This design was run with a modified .lib file in place of the original IHP SG13G2 PDK's. Gate delays, capacitances and power were changed (see the excerpt below), so these are not the results of the original IHP SG13G2. The PDK's .lef, .gds and wire RC files are unchanged.

<file path="config.mk">
export PLATFORM = ihp-sg13g2
export DESIGN_NAME = mux_operand_scheduler_flat
export DESIGN_NICKNAME = d
export VERILOG_FILES = /design/src/rtl/mux_operand_scheduler_if.sv /design/src/rtl/mux_operand_scheduler.sv /design/src/flat_wrapper.sv
export SDC_FILE = /design/constraint.sdc
export NUM_CORES = 1
export LEC_CHECK = 0
export ABC_AREA = 1
export BUFFER_PORTS_ARGS = -buffer_cell sg13g2_buf_1
export CAP_MARGIN = 20
export CORE_MARGIN = 17
export CORE_UTILIZATION = 30
export CTS_BUF_LIST = sg13g2_buf_8
export DETAILED_ROUTE_END_ITERATION = 12
export GPL_ROUTABILITY_DRIVEN = 1
export HOLD_SLACK_MARGIN = 0.02
export LIB_FILES = /design/modified/sg13g2_stdcell_typ_1p20V_25C.lib
export PLACE_DENSITY = 0.63
export SYNTH_ARGS = -nofsm -noshare
export SYNTH_HDL_FRONTEND = slang
export SYNTH_SLANG_ARGS = --single-unit
</file>
<file path="constraint.sdc">
create_clock -name Clock -period 0.85 [get_ports Clock]
set_input_delay 0.17 -clock Clock [delete_from_list [all_inputs] [get_ports Clock]]
set_output_delay 0.17 -clock Clock [all_outputs]
set_load 0.03 [all_outputs]
</file>
<file path="src/rtl/mux_operand_scheduler_if.sv">
// Request/grant and operand-select bundle between the requesters and the
// operand scheduler that steers Mux_A/Mux_B and the rC accumulator.
interface mux_operand_scheduler_if #(
    parameter int LEN_W = 4
);
    logic             wReq0;
    logic [LEN_W-1:0] wLen0;
    logic [1:0]       wMode0;
    logic             wReq1;
    logic [LEN_W-1:0] wLen1;
    logic [1:0]       wMode1;
    logic             wStall;
    logic             rGnt0;
    logic             rGnt1;
    logic             rMux_a_sel;
    logic             rMux_b_sel;
    logic             rLoad_C;
    logic             rDone;
    logic             rOwner;

    modport master (
        output wReq0, wLen0, wMode0,
        output wReq1, wLen1, wMode1,
        output wStall,
        input  rGnt0, rGnt1,
        input  rMux_a_sel, rMux_b_sel,
        input  rLoad_C, rDone, rOwner
    );

    modport slave (
        input  wReq0, wLen0, wMode0,
        input  wReq1, wLen1, wMode1,
        input  wStall,
        output rGnt0, rGnt1,
        output rMux_a_sel, rMux_b_sel,
        output rLoad_C, rDone, rOwner
    );
endinterface

</file>
<file path="src/rtl/mux_operand_scheduler.sv">
// Round-robin burst scheduler for the shared Mux_A/Mux_B operand path;
// drives the rC feedback selects and accumulator load beat by beat.
module mux_operand_scheduler #(
    parameter int LEN_W = 4
) (
    input  logic                    Clock,
    input  logic                    Reset,
    mux_operand_scheduler_if.slave  bus
);
    typedef enum logic [1:0] {
        IDLE,
        RUN,
        DONE
    } state_t;

    state_t           state;
    state_t           state_nx;
    logic [LEN_W-1:0] cnt;
    logic [LEN_W-1:0] cnt_nx;
    logic [LEN_W-1:0] len;
    logic [LEN_W-1:0] len_nx;
    logic [LEN_W-1:0] len_m1;
    logic [1:0]       mode;
    logic [1:0]       mode_nx;
    logic             owner;
    logic             owner_nx;
    logic             pick;
    logic             run;
    logic             first;

    always_ff @(posedge Clock or posedge Reset) begin
        if (Reset) begin
            state <= IDLE;
            cnt   <= '0;
            len   <= '0;
            mode  <= '0;
            owner <= 1'b1;
        end else begin
            state <= state_nx;
            cnt   <= cnt_nx;
            len   <= len_nx;
            mode  <= mode_nx;
            owner <= owner_nx;
        end
    end

    // Length 0 wraps to all-ones here, giving 2^LEN_W beats.
    assign len_m1 = len - LEN_W'(1);

    always_comb begin
        state_nx = state;
        cnt_nx   = cnt;
        len_nx   = len;
        mode_nx  = mode;
        owner_nx = owner;
        pick     = 1'b0;
        unique case (state)
            IDLE: begin
                if (bus.wReq0 || bus.wReq1) begin
                    if (bus.wReq0 && bus.wReq1)
                        pick = ~owner;
                    else
                        pick = bus.wReq1;
                    owner_nx = pick;
                    len_nx   = pick ? bus.wLen1 : bus.wLen0;
                    mode_nx  = pick ? bus.wMode1 : bus.wMode0;
                    cnt_nx   = '0;
                    state_nx = RUN;
                end
            end
            RUN: begin
                if (!bus.wStall) begin
                    if (cnt == len_m1)
                        state_nx = DONE;
                    else
                        cnt_nx = cnt + LEN_W'(1);
                end
            end
            DONE: state_nx = IDLE;
            default: state_nx = IDLE;
        endcase
    end

    // Beat 0 always takes the external operands; rC only from beat 1 on.
    assign run   = (state == RUN);
    assign first = (cnt == '0);

    assign bus.rGnt0      = run & ~owner;
    assign bus.rGnt1      = run & owner;
    assign bus.rLoad_C    = run & ~bus.wStall;
    assign bus.rMux_a_sel = run & mode[0] & ~first;
    assign bus.rMux_b_sel = run & mode[1] & ~first;
    assign bus.rDone      = (state == DONE);
    assign bus.rOwner     = owner;
endmodule

</file>
<file path="src/flat_wrapper.sv">
// flat-port wrapper written by rule: the top's interface ports become plain ports
module mux_operand_scheduler_flat 
#(
    parameter int LEN_W = 4
)
  (Clock, Reset, bus_wReq0, bus_wLen0, bus_wMode0, bus_wReq1, bus_wLen1, bus_wMode1, bus_wStall, bus_rGnt0, bus_rGnt1, bus_rMux_a_sel, bus_rMux_b_sel, bus_rLoad_C, bus_rDone, bus_rOwner);
  mux_operand_scheduler_if #(.LEN_W(LEN_W)) bus_i ();
  input  logic Clock;
  input  logic Reset;
  input wire logic [$bits(bus_i.wReq0)-1:0] bus_wReq0;
  input wire logic [$bits(bus_i.wLen0)-1:0] bus_wLen0;
  input wire logic [$bits(bus_i.wMode0)-1:0] bus_wMode0;
  input wire logic [$bits(bus_i.wReq1)-1:0] bus_wReq1;
  input wire logic [$bits(bus_i.wLen1)-1:0] bus_wLen1;
  input wire logic [$bits(bus_i.wMode1)-1:0] bus_wMode1;
  input wire logic [$bits(bus_i.wStall)-1:0] bus_wStall;
  output wire logic [$bits(bus_i.rGnt0)-1:0] bus_rGnt0;
  output wire logic [$bits(bus_i.rGnt1)-1:0] bus_rGnt1;
  output wire logic [$bits(bus_i.rMux_a_sel)-1:0] bus_rMux_a_sel;
  output wire logic [$bits(bus_i.rMux_b_sel)-1:0] bus_rMux_b_sel;
  output wire logic [$bits(bus_i.rLoad_C)-1:0] bus_rLoad_C;
  output wire logic [$bits(bus_i.rDone)-1:0] bus_rDone;
  output wire logic [$bits(bus_i.rOwner)-1:0] bus_rOwner;
  assign bus_i.wReq0 = bus_wReq0;
  assign bus_i.wLen0 = bus_wLen0;
  assign bus_i.wMode0 = bus_wMode0;
  assign bus_i.wReq1 = bus_wReq1;
  assign bus_i.wLen1 = bus_wLen1;
  assign bus_i.wMode1 = bus_wMode1;
  assign bus_i.wStall = bus_wStall;
  assign bus_rGnt0 = bus_i.rGnt0;
  assign bus_rGnt1 = bus_i.rGnt1;
  assign bus_rMux_a_sel = bus_i.rMux_a_sel;
  assign bus_rMux_b_sel = bus_i.rMux_b_sel;
  assign bus_rLoad_C = bus_i.rLoad_C;
  assign bus_rDone = bus_i.rDone;
  assign bus_rOwner = bus_i.rOwner;
  mux_operand_scheduler #(.LEN_W(LEN_W)) u_core (.Clock(Clock), .Reset(Reset), .bus(bus_i));
endmodule
</file>
<file path="ihp-sg13g2_excerpts/config.mk">
# Some lines of ihp-sg13g2/config.mk
# The design's config.mk overrides what is set with ?=.
export DONT_USE_CELLS += \
sg13g2_lgcp_1 \
sg13g2_sighold \
sg13g2_slgcp_1 \
sg13g2_dfrbp_2
export IO_PLACER_V ?= Metal2
export IO_PLACER_H ?= Metal3
export CORE_MARGIN ?= 17.5
export PLACE_DENSITY ?= 0.65
export MIN_ROUTING_LAYER    ?= Metal2
export MAX_ROUTING_LAYER    ?= Metal5
</file>
<file path="ihp-sg13g2_excerpts/tech.lef">
# Some lines of ihp-sg13g2/lef/sg13g2_tech.lef
LAYER Metal1
  TYPE ROUTING ;
  DIRECTION HORIZONTAL ;
  PITCH 0.42 ;
  WIDTH 0.16 ;
END Metal1
LAYER Metal2
  TYPE ROUTING ;
  DIRECTION VERTICAL ;
  PITCH 0.48 ;
  WIDTH 0.20 ;
END Metal2
LAYER Metal3
  TYPE ROUTING ;
  DIRECTION HORIZONTAL ;
  PITCH 0.42 ;
  WIDTH 0.20 ;
END Metal3
LAYER Metal4
  TYPE ROUTING ;
  DIRECTION VERTICAL ;
  PITCH 0.48 ;
  WIDTH 0.20 ;
END Metal4
LAYER Metal5
  TYPE ROUTING ;
  DIRECTION HORIZONTAL ;
  PITCH 0.42 ;
  WIDTH 0.20 ;
END Metal5
# Some lines of ihp-sg13g2/lef/sg13g2_stdcell.lef
SITE CoreSite
  CLASS CORE ;
  SIZE 0.48 BY 3.78 ;
END CoreSite
</file>
<file path="ihp-sg13g2_excerpts/setRC.tcl">
# Some lines of ihp-sg13g2/setRC.tcl
# Resistance in kohm and capacitance in pF, per um of wire. Final timing uses extracted values instead.
set_layer_rc -layer Metal2 -resistance 2.53519E-03 -capacitance 1.69121E-04
set_layer_rc -layer Metal3 -resistance 1.54329E-03 -capacitance 1.82832E-04
set_layer_rc -layer Metal4 -resistance 6.31424E-04 -capacitance 1.66454E-04
set_layer_rc -layer Metal5 -resistance 6.84051E-04 -capacitance 8.57431E-05
set_wire_rc -signal -resistance 2.07259E-03 -capacitance 1.73072E-04
set_wire_rc -clock -resistance 2.48603E-03 -capacitance 1.44812E-04
</file>
<file path="ihp-sg13g2_excerpts/modified/cells.lib">
/* modified .lib: these are not the original PDK's values */
/* Excerpt of the modified library that the flow read. It holds, for a selection of cell families,
   the type with the most total area after synthesis (run 1). Some cells of the worst setup path
   after layout (run 1) are included. Some of that path's arcs have their delay table, with only the
   index points near the path's slews and loads. Further tables are examples, with their first few
   index points only. Everything else is left out. */
/* /design/modified/sg13g2_stdcell_typ_1p20V_25C.lib (modified) */
library (sg13g2_stdcell_typ_1p20V_25C) {
  delay_model : table_lookup;
  capacitive_load_unit (1,pf);
  leakage_power_unit : "1pW";
  time_unit : "1ns";
  voltage_unit : "1V";
  input_threshold_pct_fall : 50;
  input_threshold_pct_rise : 50;
  nom_voltage : 1.2;
  output_threshold_pct_fall : 50;
  output_threshold_pct_rise : 50;
  slew_lower_threshold_pct_fall : 20;
  slew_lower_threshold_pct_rise : 20;
  slew_upper_threshold_pct_fall : 80;
  slew_upper_threshold_pct_rise : 80;
  power_lut_template (POWER_7x7ds1) {
    variable_1 : input_transition_time;
    variable_2 : total_output_net_capacitance;
  }
  lu_table_template (TIMING_DELAY_7x7ds1) {
    variable_1 : input_net_transition;
    variable_2 : total_output_net_capacitance;
  }
  power_lut_template (passive_POWER_7x1ds1) {
    variable_1 : input_transition_time;
  }
  cell (sg13g2_a21oi_1) {
    area : 9.072;
    cell_leakage_power : 89.2921;
    pin (Y) {
      direction : "output";
      function : "!((A1*A2)+B1)";
      max_capacitance : 0.3;
      timing () {
        related_pin : "A1";
        timing_sense : negative_unate;
        timing_type : combinational;
        cell_rise (TIMING_DELAY_7x7ds1) {
          index_1 ("0.0186, 0.0966, 0.174");
          index_2 ("0.001, 0.0234");
          values ( \
            "0.0314298, 0.119731", \
            "0.048674, 0.141479", \
            "0.0581135, 0.159763" \
          );
        }
      }
      internal_power () {
        related_pin : "B1";
        rise_power (POWER_7x7ds1) {
          index_1 ("0.0186, 0.0966");
          index_2 ("0.001, 0.0234, 0.039");
          values ( \
            "0.00332922, 0.00399347, 0.00393219", \
            "0.00324097, 0.00362402, 0.00369532" \
          );
        }
      }
    }
    pin (A1) {
      direction : "input";
      capacitance : 0.002381;
    }
    pin (A2) {
      direction : "input";
      capacitance : 0.0024091;
    }
    pin (B1) {
      direction : "input";
      capacitance : 0.00227385;
    }
  }
  cell (sg13g2_buf_1) {
    area : 7.2576;
    cell_leakage_power : 90.4599;
    pin (X) {
      direction : "output";
      function : "A";
      max_capacitance : 0.3;
      timing () {
        related_pin : "A";
        timing_sense : positive_unate;
        timing_type : combinational;
        cell_fall (TIMING_DELAY_7x7ds1) {
          index_1 ("0.0186, 0.0966, 0.174");
          index_2 ("0.001, 0.0234, 0.039");
          values ( \
            "0.0384698, 0.0787604, 0.104225", \
            "0.0624013, 0.103759, 0.129272", \
            "0.0769573, 0.119329, 0.144921" \
          );
        }
      }
    }
    pin (A) {
      direction : "input";
      capacitance : 0.00248973;
    }
  }
  cell (sg13g2_buf_2) {
    area : 9.072;
    pin (X) {
      direction : "output";
      function : "A";
      max_capacitance : 0.6;
      timing () {
        related_pin : "A";
        timing_sense : positive_unate;
        timing_type : combinational;
        cell_rise (TIMING_DELAY_7x7ds1) {
          index_1 ("0.0186, 0.0966, 0.174, 0.3294");
          index_2 ("0.001, 0.0468");
          values ( \
            "0.0409299, 0.0921275", \
            "0.0682611, 0.120248", \
            "0.0859451, 0.139013", \
            "0.111538, 0.167693" \
          );
        }
      }
    }
    pin (A) {
      direction : "input";
      capacitance : 0.00288119;
    }
  }
  cell (sg13g2_dfrbpq_1) {
    area : 48.9888;
    cell_leakage_power : 357.361;
    pin (Q) {
      direction : "output";
      function : "IQ";
      max_capacitance : 0.3;
    }
    pin (CLK) {
      direction : "input";
      capacitance : 0.00232653;
      internal_power () {
        rise_power (passive_POWER_7x1ds1) {
          index_1 ("0.0186, 0.0966");
          values ( \
            "0.0176749, 0.0170568" \
          );
        }
      }
    }
    pin (D) {
      direction : "input";
      capacitance : 0.00119248;
    }
    pin (RESET_B) {
      direction : "input";
      capacitance : 0.00427279;
    }
    ff (IQ,IQN) {
      clear : "RESET_B'";
      clocked_on : "CLK";
      next_state : "D";
    }
  }
  cell (sg13g2_dfrbpq_2) {
    area : 50.8032;
    pin (Q) {
      direction : "output";
      function : "IQ";
      max_capacitance : 0.6;
      timing () {
        related_pin : "CLK";
        timing_sense : non_unate;
        timing_type : rising_edge;
        cell_fall (TIMING_DELAY_7x7ds1) {
          index_1 ("0.0186, 0.0966");
          index_2 ("0.001, 0.0468, 0.078");
          values ( \
            "0.193483, 0.265836, 0.306504", \
            "0.237073, 0.309342, 0.350054" \
          );
        }
      }
    }
    pin (CLK) {
      direction : "input";
      capacitance : 0.00233441;
    }
    pin (D) {
      direction : "input";
      capacitance : 0.00119556;
    }
    pin (RESET_B) {
      direction : "input";
      capacitance : 0.0043098;
    }
    ff (IQ,IQN) {
      clear : "RESET_B'";
      clocked_on : "CLK";
      next_state : "D";
    }
  }
  cell (sg13g2_inv_1) {
    area : 5.4432;
    cell_leakage_power : 34.0217;
    pin (Y) {
      direction : "output";
      function : "!(A)";
      max_capacitance : 0.3;
      timing () {
        related_pin : "A";
        timing_sense : negative_unate;
        timing_type : combinational;
        cell_rise (TIMING_DELAY_7x7ds1) {
          index_1 ("0.0186, 0.0966");
          index_2 ("0.001, 0.0234, 0.039");
          values ( \
            "0.0185082, 0.0764072, 0.115323", \
            "0.0358501, 0.114641, 0.155108" \
          );
        }
      }
    }
    pin (A) {
      direction : "input";
      capacitance : 0.00309685;
    }
  }
  cell (sg13g2_nand2_1) {
    area : 7.2576;
    cell_leakage_power : 55.247;
    pin (Y) {
      direction : "output";
      function : "!(A*B)";
      max_capacitance : 0.3;
      timing () {
        related_pin : "A";
        timing_sense : negative_unate;
        timing_type : combinational;
        cell_rise (TIMING_DELAY_7x7ds1) {
          index_1 ("0.0186, 0.0966");
          index_2 ("0.001, 0.0234");
          values ( \
            "0.0224908, 0.0859917", \
            "0.0432685, 0.128218" \
          );
        }
      }
      internal_power () {
        related_pin : "B";
        rise_power (POWER_7x7ds1) {
          index_1 ("0.0186, 0.0966");
          index_2 ("0.001, 0.0234, 0.039");
          values ( \
            "0.00351021, 0.00377571, 0.0037313", \
            "0.0032357, 0.00353075, 0.0035401" \
          );
        }
      }
    }
    pin (A) {
      direction : "input";
      capacitance : 0.00245304;
    }
    pin (B) {
      direction : "input";
      capacitance : 0.0025314;
    }
  }
  cell (sg13g2_nor2_2) {
    area : 10.8864;
    cell_leakage_power : 109.468;
    pin (Y) {
      direction : "output";
      function : "!(A+B)";
      max_capacitance : 0.3;
    }
    pin (A) {
      direction : "input";
      capacitance : 0.00591939;
    }
    pin (B) {
      direction : "input";
      capacitance : 0.00571641;
    }
  }
  cell (sg13g2_nor4_2) {
    area : 21.7728;
    pin (Y) {
      direction : "output";
      function : "!(A+B+C+D)";
      max_capacitance : 0.6;
      timing () {
        related_pin : "C";
        timing_sense : negative_unate;
        timing_type : combinational;
        cell_rise (TIMING_DELAY_7x7ds1) {
          index_1 ("0.0186, 0.0966");
          index_2 ("0.001, 0.0468, 0.078");
          values ( \
            "0.107958, 0.432477, 0.650119", \
            "0.135895, 0.463302, 0.681602" \
          );
        }
      }
    }
    pin (A) {
      direction : "input";
      capacitance : 0.00587406;
    }
    pin (B) {
      direction : "input";
      capacitance : 0.0058315;
    }
    pin (C) {
      direction : "input";
      capacitance : 0.0057855;
    }
    pin (D) {
      direction : "input";
      capacitance : 0.00564465;
    }
  }
  cell (sg13g2_o21ai_1) {
    area : 9.072;
    cell_leakage_power : 126.64;
    pin (Y) {
      direction : "output";
      function : "!((A1+A2)*B1)";
      max_capacitance : 0.3;
      timing () {
        related_pin : "A1";
        timing_sense : negative_unate;
        timing_type : combinational;
        cell_rise (TIMING_DELAY_7x7ds1) {
          index_1 ("0.0186, 0.0966");
          index_2 ("0.001, 0.0234, 0.039");
          values ( \
            "0.0494627, 0.165484, 0.244928", \
            "0.0705577, 0.189464, 0.269117" \
          );
        }
      }
    }
    pin (A1) {
      direction : "input";
      capacitance : 0.00350641;
    }
    pin (A2) {
      direction : "input";
      capacitance : 0.00347422;
    }
    pin (B1) {
      direction : "input";
      capacitance : 0.00333802;
    }
  }
  cell (sg13g2_xnor2_1) {
    area : 14.5152;
    cell_leakage_power : 159.709;
    pin (Y) {
      direction : "output";
      function : "!(A^B)";
      max_capacitance : 0.3;
      timing () {
        related_pin : "A";
        timing_sense : non_unate;
        timing_type : combinational;
        cell_rise (TIMING_DELAY_7x7ds1) {
          index_1 ("0.0186, 0.0966, 0.174");
          index_2 ("0.001, 0.0234, 0.039");
          values ( \
            "0.0462367, 0.158453, 0.234895", \
            "0.0696471, 0.185796, 0.262547", \
            "0.0841901, 0.209412, 0.286827" \
          );
        }
      }
    }
    pin (A) {
      direction : "input";
      capacitance : 0.00601532;
    }
    pin (B) {
      direction : "input";
      capacitance : 0.00544449;
    }
  }
}
</file>
The following results are with the modified .lib, not the original.
---- Use of the excerpt's cells after synthesis (run 1) ----
instances and area
  library cell      count  area of all instances (um2)
  dfrbpq_1          13     636.9
  a21oi_1           18     163.3
  nand2_1           19     137.9
  inv_1             19     103.4
  xnor2_1           3      43.5
  nor2_2            3      32.7
  o21ai_1           3      27.2
  buf_1             1      7.3
  other types (11)  31     326.4
  total             110    1,478.5

---- Cell delays on the worst setup path of the routed design (run 1) ----
With extracted wires. A load is pins plus wire; the timer also models wire resistance, so a delay can differ from the table's value at that load.
start of the path
  path kind ............................... reg2out
  clock arrival at the launching flip-flop .. 0.0907 ns
arc by arc
  library cell  timing arc  transitions   input wire delay (ns)  input slew (ns)  fanout  output load (pF)  arc delay (ns)
  dfrbpq_2      CLK -> Q    rise -> fall  0.0000                 0.0202           3       0.0104            0.2091
  buf_1         A -> X      fall -> fall  0.0001                 0.0343           1       0.0081            0.0560
  nor4_2        C -> Y      fall -> rise  0.0001                 0.0250           1       0.0069            0.1518
  buf_2         A -> X      rise -> rise  0.0001                 0.1465           2       0.0136            0.0941
  nor3_2        C -> Y      rise -> fall  0.0002                 0.0313           1       0.0055            0.0366
  buf_2         A -> X      fall -> fall  0.0001                 0.0351           1       0.0335            0.0818
at the end point
  data arrival time ....................... 0.7212 ns
  data required time ...................... 0.6800 ns
  slack ................................... -0.0412 ns

The following results are with the modified .lib, not the original.
==> impl_metrics.env, run 1 <==
export IMPL_fin_ws_ps=-41.17
export IMPL_pwr_density_cell_nw_per_um2=2292
export IMPL_hold_viol_final=0
export IMPL_antenna_cells=0
export IMPL_fmax_ghz=1.122
export IMPL_clock_skew_final_ps=0.5237
export IMPL_syn_avg_cell_area_um2=13.44
export IMPL_path_class="flop to output pin"
export IMPL_grt_pass1_wl_um=5716
export IMPL_period_share_pct=104.8
export IMPL_totalWireLength_um=3535
export IMPL_rsz0062_at_grt="yes"
export IMPL_cts_tree="built"
export IMPL_vias=914
export IMPL_violations="setup timing"
export IMPL_start_util_pct=31.23
export IMPL_grt_pass1_vias=943
export IMPL_crit_path_start_kind="flop"
export IMPL_detail_route_antenna_nets=0
export IMPL_fanout_violations=0
export IMPL_wl_metal4_um=193
export IMPL_syn_nets=127
export IMPL_place_congestion=0.5238
export IMPL_num_rows=18
export IMPL_setup_viol=8
export IMPL_yosysWarnings=1
export IMPL_grt_max_degree=9
export IMPL_ir_worst_vdd_uv=17990
export IMPL_critical_path_required_ps=680
export IMPL_taps=0
export IMPL_dr_pass1_iters=4
export IMPL_num_nets_final=187
export IMPL_cp_slowest_stage_delay_ps=210
export IMPL_ys_types=19
export IMPL_pre_cts_slack_ps=-53.22
export IMPL_relSlewSlack_pct=92.79
export IMPL_crit_chain="buf_1, nor4_2, buf_2, nor3_2, buf_2"
export IMPL_ioPinCount=24
export IMPL_crit_fanout=3
export IMPL_critPathTopFamily="buffers and inverters"
export IMPL_dp_hpwl_um=2633
export IMPL_clock_latency_ps=90
export IMPL_wl_metal3_um=1343
export IMPL_ys_ff_latch=13
export IMPL_route_detailed_drc=0
export IMPL_drive_above_1_share_pct=33.73
export IMPL_cpMaxStageDelayCell="dfrbpq_2"
export IMPL_cp_arrival_ps=720
export IMPL_cts_buffer_depth=2
export IMPL_fill_cells=307
export IMPL_viasPerCell=5.408
export IMPL_drtIter0Drc=38
export IMPL_hold_class="input pin to flop"
export IMPL_port_buffers=23
export IMPL_die_y_um=104.2
export IMPL_holdBufCountCts=0
export IMPL_crit_buf_inv=3
export IMPL_cpMostUsedCell="buf_2"
export IMPL_clock_sinks=13
export IMPL_tightest_slew_ps=180.8
export IMPL_grt_use_total_pct=4.859
export IMPL_clkTransAtPathRegs_ps=20
export IMPL_maxSlewViolCount=0
export IMPL_cts_buffers=3
export IMPL_wl_metal2_um=1967
export IMPL_postLayoutCoreUtil_pct=44.48
export IMPL_htree_levels=1
export IMPL_cts_root_buf="buf_8"
export IMPL_die_area_um2=10860
export IMPL_area_growth_pct=42.45
export IMPL_antenna_found_initial=0
export IMPL_fin_crit_ps=891.2
export IMPL_maxCapViolCount=0
export IMPL_die_w_um=104.2
export IMPL_crit_path_end_kind="output pin"
export IMPL_wire_per_inst_um=20.92
export IMPL_status="complete, but fails checks"
export IMPL_core_area_um2=4736
export IMPL_netlist_area_um2=1479
export IMPL_syn_inst=110
export IMPL_p_leak_uw=0.1529
export IMPL_overflow=0
export IMPL_ys_seq_area_share_pct=43.07
-- sequential cells by signal, summed over array words and instances, names as in the netlist --
name / flops
u_core.cnt: 4
u_core.len: 4
u_core.mode: 2
u_core.state: 2
u_core.bus.rOwner: 1
-- per-stage QoR --
step / area [um2] / total power (uW) / cells / hold WS, ps / setup TNS [ps]
2_1_floorplan: 1506 / 3209 / 110 / 264.0 / -561.0
3_3_place_gp: 1822 / 3738 / 153 / 310.5 / -94.17
3_5_place_dp: 1822 / 3793 / 153 / 310.0 / -202.3
4_1_cts: 2034 / 4639 / 167 / 213.7 / -55.31
5_1_grt: 2107 / 5087 / 169 / 222.9 / -769.6
6_report: 2107 / 4828 / 169 / 218.7 / -171.5
-- power breakdown --
part	switching, uW	internal (uW)
Sequential	144	1990
Combinational	998	1160
Clock	142	395
-- cell families after synthesis --
family / count (synthesis) / share of synthesized area [%]
flops: 13 / 43.07
simple gates: 38 / 21.35
buf+inv: 23 / 9.449
compound gates: 33 / 23.18
xor+xnor: 3 / 2.945
-- path summary, 6_finish.rpt --
check | depth (start not counted) | start | slack, ps | endpoint
worst max-delay path | 5 | u_core.cnt[3]$_DFFE_PP0P_ | -40 | bus_rMux_a_sel
worst min-delay path | 3 | bus_wLen1[3] | 220 | u_core.len[3]$_DFFE_PP0P_
worst max register to register | 8 | u_core.state[0]$_DFFE_PP0P_ | -20 | u_core.cnt[3]$_DFFE_PP0P_
worst min register to register | 2 | u_core.mode[0]$_DFFE_PP0P_ | 320 | u_core.mode[0]$_DFFE_PP0P_
max in group asynchronous | 3 | Reset | 310 | u_core.len[0]$_DFFE_PP0P_
min in group asynchronous | 2 | Reset | 430 | u_core.state[0]$_DFFE_PP0P_
-- synth_stat cells (all sizes together) --
cell | n | area [um2]
a21oi | 24 | 250.4
a22oi | 6 | 65.09
buf | 1 | 7.258
dfrbpq | 13 | 636.9
inv | 22 | 132.5
nand2 | 19 | 137.9
nand2b | 2 | 18.14
nand3 | 5 | 45.36
nand3b | 1 | 12.70
nor2 | 6 | 54.43
nor2b | 2 | 18.14
nor3 | 2 | 18.14
nor4 | 1 | 10.89
o21ai | 3 | 27.22
xnor2 | 3 | 43.55
-- metal layers --
layer   global-route usage, %  vias up  share of wire (%)
Metal2                  13.57      390                 56
Metal5                      0        -               0.88
Metal4                 0.2724        6                5.5
Metal1                      -      488                  -
Metal3                  6.570       30                 38
-- cells in the final DEF, fill, tap and decap left out --
cell,Yosys,layout
nor4_2,0,1
dfrbpq_2,0,6
buf_8,0,4
buf_4,0,1
nand3b_1,1,1
nor2b_1,2,1
inv_1,19,14
inv_2,1,7
nor2_1,3,2
nand2b_1,2,2
nor2_2,3,4
inv_4,2,2
buf_1,1,43
nand2_2,0,6
a21oi_1,18,12
nand3_1,5,5
nand2_1,19,13
nor3_2,0,2
buf_2,0,11
nor2b_2,0,1
o21ai_1,3,3
xnor2_1,3,3
dfrbpq_1,13,7
a22oi_1,6,6
a21oi_2,6,12
-- area by class of cell --
class | count | area, um2 | share of cell area, %
multi-input cells | 74 | 789.3 | 37.47
flip-flops and latches | 13 | 647.7 | 30.75
repair buffers | 56 | 450.0 | 21.36
inverters | 22 | 143.3 | 6.804
clock buffers | 3 | 70.76 | 3.359
clock inverters | 1 | 5.443 | 0.2584
-- worst min-delay path, delay by kind of cell --
| family | cells | cell delay [ps] |
|---|---|---|
| simple gates | 1 | 30 |
| compound gates | 1 | 30 |
| buf+inv | 1 | 40 |
-- repair_timing --
| item | in CTS | in global routing |
|---|---|---|
| endpoints found under the hold margin | 0 | 0 |
| gates resized for setup | 20 | 16 |
| setup buffers | 10 | 2 |
| pin swaps | 3 | 6 |
| endpoints found under the setup margin | 10 | 16 |
Power figures use the tool's default switching activity.
==> run 2, diff against run 1 <==
--- a/config.mk
+++ b/config.mk
@@ -16,6 +16,7 @@
 export HOLD_SLACK_MARGIN = 0.02
 export LIB_FILES = /design/modified/sg13g2_stdcell_typ_1p20V_25C.lib
 export PLACE_DENSITY = 0.63
+export SKIP_CTS_REPAIR_TIMING = 1
 export SYNTH_ARGS = -nofsm -noshare
 export SYNTH_HDL_FRONTEND = slang
 export SYNTH_SLANG_ARGS = --single-unit
==> constraint.sdc (replaced) <==
create_clock -name Clock -period 0.8 [get_ports Clock]
set_input_delay 0.16 -clock Clock [delete_from_list [all_inputs] [get_ports Clock]]
set_output_delay 0.16 -clock Clock [all_outputs]
set_load 0.03 [all_outputs]
The following results are with the modified .lib, not the original.
==> run 2 against run 1 <==
Net effect:
- the run still ends with setup timing unresolved
- setup slack worse by 66 ps
- worst hold slack got worse by 12 ps
- sequential cell count did not move
- non-clock buffer count rose by 4
- clock skew about the same
- critical path depth grew 4
- cell area rose by 2.6%
- power rose by 8.1%
- global-route usage fell by 0.61 points
- die area unchanged
- largest power group unchanged
==> impl_metrics.env, run 2 (synthesis gave the netlist of run 1 again) <==
export IMPL_fanout_violations=0
export IMPL_path_class="flop to flop"
export IMPL_r2r_start="u_core.len[1]$_DFFE_PP0P_"
export IMPL_final_common_cell="buf_1"
export IMPL_cp_arrival_ps=870
export IMPL_p_leak_uw=0.1514
export IMPL_crit_start="u_core.len[1]$_DFFE_PP0P_"
export IMPL_die_w_um=104.2
export IMPL_taps=0
export IMPL_setup_viol=10
export IMPL_fill_cells=300
export IMPL_route_detailed_drc=0
export IMPL_totalWireLength_um=3469
export IMPL_crit_end="u_core.state[0]$_DFFE_PP0P_"
export IMPL_fin_crit_ps=907.3
export IMPL_relSlewSlack_pct=92.69
export IMPL_fin_ws_ps=-107.3
export IMPL_grt_pass1_wl_um=5047
export IMPL_fin_area_um2=2161
export IMPL_wire_per_inst_um=20.05
export IMPL_ioPinCount=24
export IMPL_seq_area_um2=649.6
export IMPL_num_rows=18
export IMPL_final_cell_mix="buf_1, nand2_1, inv_1"
export IMPL_crit_fanout=4
export IMPL_clock_latency_ps=90
export IMPL_detail_route_antenna_nets=0
export IMPL_clock_sinks=13
export IMPL_status="complete, but fails checks"
export IMPL_maxCapViolCount=0
export IMPL_place_congestion=0.5163
export IMPL_area_growth_pct=46.13
export IMPL_crit_path_start_kind="flop"
export IMPL_tns_ps=-794.0
export IMPL_period_share_pct=113.4
export IMPL_vias=924
export IMPL_grt_use_total_pct=4.246
export IMPL_cts_root_buf="buf_8"
export IMPL_drive_above_1_share_pct=35.26
export IMPL_pwr_density_cell_nw_per_um2=2415
export IMPL_viasPerCell=5.341
export IMPL_cts_buffers=3
export IMPL_crit_path_end_kind="flop"
export IMPL_port_buffers=23
export IMPL_dp_cells=160
export IMPL_die_y_um=104.2
export IMPL_place_area_um2=1880
export IMPL_rr_worst_depth=9
export IMPL_hold_viol_final=0
export IMPL_start_util_pct=31.23
export IMPL_clkTransAtPathRegs_ps=20
export IMPL_tightest_slew_ps=183.2
export IMPL_critical_path_required_ps=760
export IMPL_ir_worst_vdd_uv=35650
export IMPL_overflow=0
export IMPL_fmax_ghz=1.102
export IMPL_hold_depth=3
export IMPL_violations="setup timing"
export IMPL_core_area_um2=4736
export IMPL_antenna_found_initial=0
export IMPL_grt_pass1_vias=902
export IMPL_ff2ff_setup_slack_ps=-110
export IMPL_hold_class="input pin to flop"
export IMPL_htree_levels=1
export IMPL_multi_input_area_um2=785.6
export IMPL_stdcell_count=173
export IMPL_dr_pass1_iters=4
export IMPL_die_area_um2=10860
export IMPL_num_nets_final=191
export IMPL_drtIter0Drc=30
export IMPL_maxSlewViolCount=0
export IMPL_antenna_cells=0
export IMPL_clock_skew_final_ps=0.5518
export IMPL_reg2reg_to="u_core.state[0]$_DFFE_PP0P_"
export IMPL_cts_tree="built"
export IMPL_rsz0062_at_grt="yes"
export IMPL_grt_max_degree=9
export IMPL_dp_hpwl_um=2558
export IMPL_top_regs="u_core.cnt x4, u_core.len x4"
export IMPL_cts_buffer_depth=2
export IMPL_total_power_uw=5220
-- run 2: changes by cell type in the layout (fill, tap and decap cells not counted), sizes merged --
cell  before  now
buf       59   63
-- run 2: layout make-up --
| cell class | count | share of cell area (%) |
|---|---|---|
| clock buffers | 3 | 3.275 |
| clock inverters | 1 | 0.2519 |
| multi-input cells | 74 | 36.36 |
| inverters | 22 | 6.633 |
| flip-flops and latches | 13 | 30.06 |
| repair buffers | 60 | 23.43 |
-- run 2: metal layers --
metal   part of all wire, %  routed length [um]  track usage [%]
Metal3                   40                1393            6.570
Metal5                    0                   0                0
Metal4                  1.7                  60                0
Metal2                   58                2014            10.99
-- run 2: how the worst min path moves through the flow --
stage / slack [ps] / from / endpoint
2_1_floorplan: 250 / bus_wLen1[0] / u_core.len[0]$_DFFE_PP0P_
3_3_place_gp: 300 / bus_wMode1[1] / u_core.mode[1]$_DFFE_PP0P_
3_5_place_dp: 300 / bus_wLen1[1] / u_core.len[1]$_DFFE_PP0P_
4_1_cts: 200 / bus_wLen1[1] / u_core.len[1]$_DFFE_PP0P_
5_1_grt: 210 / bus_wMode0[1] / u_core.mode[1]$_DFFE_PP0P_
6_report: 210 / bus_wLen1[1] / u_core.len[1]$_DFFE_PP0P_
-- run 2: per-stage QoR --
step / utilization [%] / setup slack (ps) / hold slack [ps]
5_1_grt: 45.63 / -182.5 / 210.7
2_1_floorplan: - / -173.1 / 254.0
3_5_place_dp: 39.69 / -82.11 / 304.0
3_3_place_gp: 39.69 / -60.18 / 301.6
4_1_cts: 41.30 / -155.6 / 203.9
6_report: 45.63 / -107.3 / 206.9
-- run 2: critical path: stages (launching register included) --
cell and delay, ps:
dfrbpq_2 220, inv_2 40, nand3_1 60, buf_1 60, nand3_1 90, buf_1 70, a21oi_2 70, nand2b_1 90
a21oi_2 50, inv_1 20
-- run 2: report_power, final --
part	internal, uW	switching (uW)	total, uW
sequential	2120	143	2260
combinational	1330	1060	2390
clock	419	149	568
total	3860	1360	5220
==> run 3, diff against run 2 <==
--- a/config.mk
+++ b/config.mk
@@ -8,7 +8,6 @@
 export ABC_AREA = 1
 export BUFFER_PORTS_ARGS = -buffer_cell sg13g2_buf_1
 export CAP_MARGIN = 20
-export CORE_MARGIN = 17
 export CORE_UTILIZATION = 30
 export CTS_BUF_LIST = sg13g2_buf_8
 export DETAILED_ROUTE_END_ITERATION = 12
The following results are with the modified .lib, not the original.
==> run 3 against run 2 <==
Net effect:
- the flow still finishes with violations (setup timing)
- clock skew about the same
- critical endpoint is now bus_rMux_b_sel
- clock power up 0.7%
- setup slack improved by 11 ps
- highest routed layer unchanged
- non-clock buffer count is 2 lower
==> impl_metrics.env, run 3 (synthesis gave the netlist of run 1 again) <==
export IMPL_grt_pass1_vias=939
export IMPL_grt_max_degree=9
export IMPL_clkTransAtPathRegs_ps=20
export IMPL_cts_buffer_depth=2
export IMPL_seq_area_um2=649.6
export IMPL_totalWireLength_um=3401
export IMPL_rr_worst_depth=9
export IMPL_viasPerCell=5.234
export IMPL_fmax_ghz=1.116
export IMPL_fill_cells=302
export IMPL_start_util_pct=31.23
export IMPL_taps=0
export IMPL_crit_fanout=3
export IMPL_hold_viol_final=0
export IMPL_antenna_found_initial=0
export IMPL_num_nets_final=189
export IMPL_port_buffers=23
export IMPL_place_area_um2=1876
export IMPL_route_detailed_drc=0
export IMPL_dr_pass1_iters=4
export IMPL_cts_root_buf="buf_8"
export IMPL_tns_ps=-760.8
export IMPL_ioPinCount=24
export IMPL_maxSlewViolCount=0
export IMPL_dp_hpwl_um=2633
export IMPL_wl_metal4_um=79
export IMPL_reg2reg_to="u_core.state[0]$_DFFE_PP0P_"
export IMPL_drtIter0Drc=56
export IMPL_grt_pass1_wl_um=5472
export IMPL_crit_end="bus_rMux_b_sel"
export IMPL_status="complete, but fails checks"
export IMPL_ir_worst_vdd_uv=24980
export IMPL_fanout_violations=0
export IMPL_crit_start="u_core.cnt[3]$_DFFE_PP0P_"
export IMPL_total_power_uw=5232
export IMPL_critical_path_required_ps=640
export IMPL_grt_use_total_pct=4.569
export IMPL_crit_path_end_kind="output pin"
export IMPL_die_y_um=105.2
export IMPL_cts_tree="built"
export IMPL_num_rows=18
export IMPL_final_cell_mix="buf_1, inv_1, nand2_1"
export IMPL_multi_input_area_um2=782.0
export IMPL_die_area_um2=11070
export IMPL_htree_levels=1
export IMPL_wl_metal3_um=1401
export IMPL_vias=895
export IMPL_rsz0062_at_grt="yes"
export IMPL_clock_latency_ps=90
export IMPL_hold_ws_ps=209.9
export IMPL_ff2ff_setup_slack_ps=-90
export IMPL_hold_class="input pin to flop"
export IMPL_top_regs="u_core.cnt x4, u_core.len x4"
export IMPL_fin_area_um2=2188
export IMPL_final_common_cell="buf_1"
export IMPL_place_congestion=0.5268
export IMPL_detail_route_antenna_nets=0
export IMPL_violations="setup timing"
export IMPL_tightest_slew_ps=177.1
export IMPL_crit_path_start_kind="flop"
export IMPL_wl_metal2_um=1920
export IMPL_clock_skew_final_ps=0.1317
export IMPL_overflow=0
export IMPL_period_share_pct=112.0
export IMPL_maxCapViolCount=0
export IMPL_core_area_um2=4736
export IMPL_cp_arrival_ps=740
export IMPL_p_leak_uw=0.1509
export IMPL_fin_crit_ps=896.2
export IMPL_setup_viol=11
export IMPL_area_growth_pct=47.98
export IMPL_drive_above_1_share_pct=33.33
export IMPL_fin_ws_ps=-96.24
export IMPL_pwr_density_cell_nw_per_um2=2391
export IMPL_relSlewSlack_pct=92.94
export IMPL_r2r_start="u_core.len[1]$_DFFE_PP0P_"
export IMPL_cts_buffers=3
export IMPL_die_w_um=105.2
export IMPL_path_class="flop to output pin"
export IMPL_wire_per_inst_um=19.89
export IMPL_postLayoutCoreUtil_pct=46.21
export IMPL_antenna_cells=0
export IMPL_clock_sinks=13
[run 3: cell types whose count changed in the layout (fill, tap and decap cells not counted)]
cell and change:
nor2b_2 -1, inv_1 +2, buf_1 -1, buf_8 +1
buf_2 -3, nor2b_1 +1, buf_16 +1, inv_2 -2
[run 3: cell type report]
type / count / area share (%)
inverters: 22 / 6.385
clock inverters: 1 / 0.2488
flip-flops and latches: 13 / 29.68
clock buffers: 3 / 3.234
repair buffers: 58 / 24.71
multi-input cells: 74 / 35.74
[run 3: how the worst min path moves through the flow]
| stage | end | startpoint | cells past startpoint | slack, ps |
|---|---|---|---|---|
| after global routing | u_core.len[0]$_DFFE_PP0P_ | bus_wLen1[0] | 3 | 210 |
| after floorplan | u_core.len[0]$_DFFE_PP0P_ | bus_wLen1[0] | 2 | 250 |
| final | u_core.len[0]$_DFFE_PP0P_ | bus_wLen1[0] | 3 | 210 |
| after detailed placement | u_core.len[0]$_DFFE_PP0P_ | bus_wLen1[0] | 3 | 300 |
| after CTS | u_core.len[0]$_DFFE_PP0P_ | bus_wLen1[0] | 3 | 200 |
| after global placement | u_core.mode[1]$_DFFE_PP0P_ | bus_wMode1[1] | 3 | 300 |
[run 3: worst max-delay path: stages, from the launching register on]
cell,delay (ps)
dfrbpq_2,220
buf_8,60
nor4_2,150
buf_2,90
nor3_2,40
buf_2,80
[run 3: report_power, final]
part | total [uW] | switching [uW] | internal [uW]
clock | 572 | 153 | 420
combinational | 2380 | 1020 | 1370
sequential | 2280 | 160 | 2120
total | 5230 | 1330 | 3900
[run 3: per-layer routing]
| metal | vias up | part of all wire (%) | global-route usage, % |
|---|---|---|---|
| Metal1 | 495 | - | - |
| Metal2 | 388 | 56 | 12.38 |
| Metal3 | 12 | 41 | 6.651 |
| Metal4 | 0 | 2.3 | 0 |
| Metal5 | - | 0 | 0 |
[run 3: per-stage QoR]
stage          cells  setup slack [ps]
6_report         171            -96.24
5_1_grt          171            -183.5
4_1_cts          163            -155.1
3_5_place_dp     159            -88.13
3_3_place_gp     159            -60.35
2_1_floorplan    110            -173.1
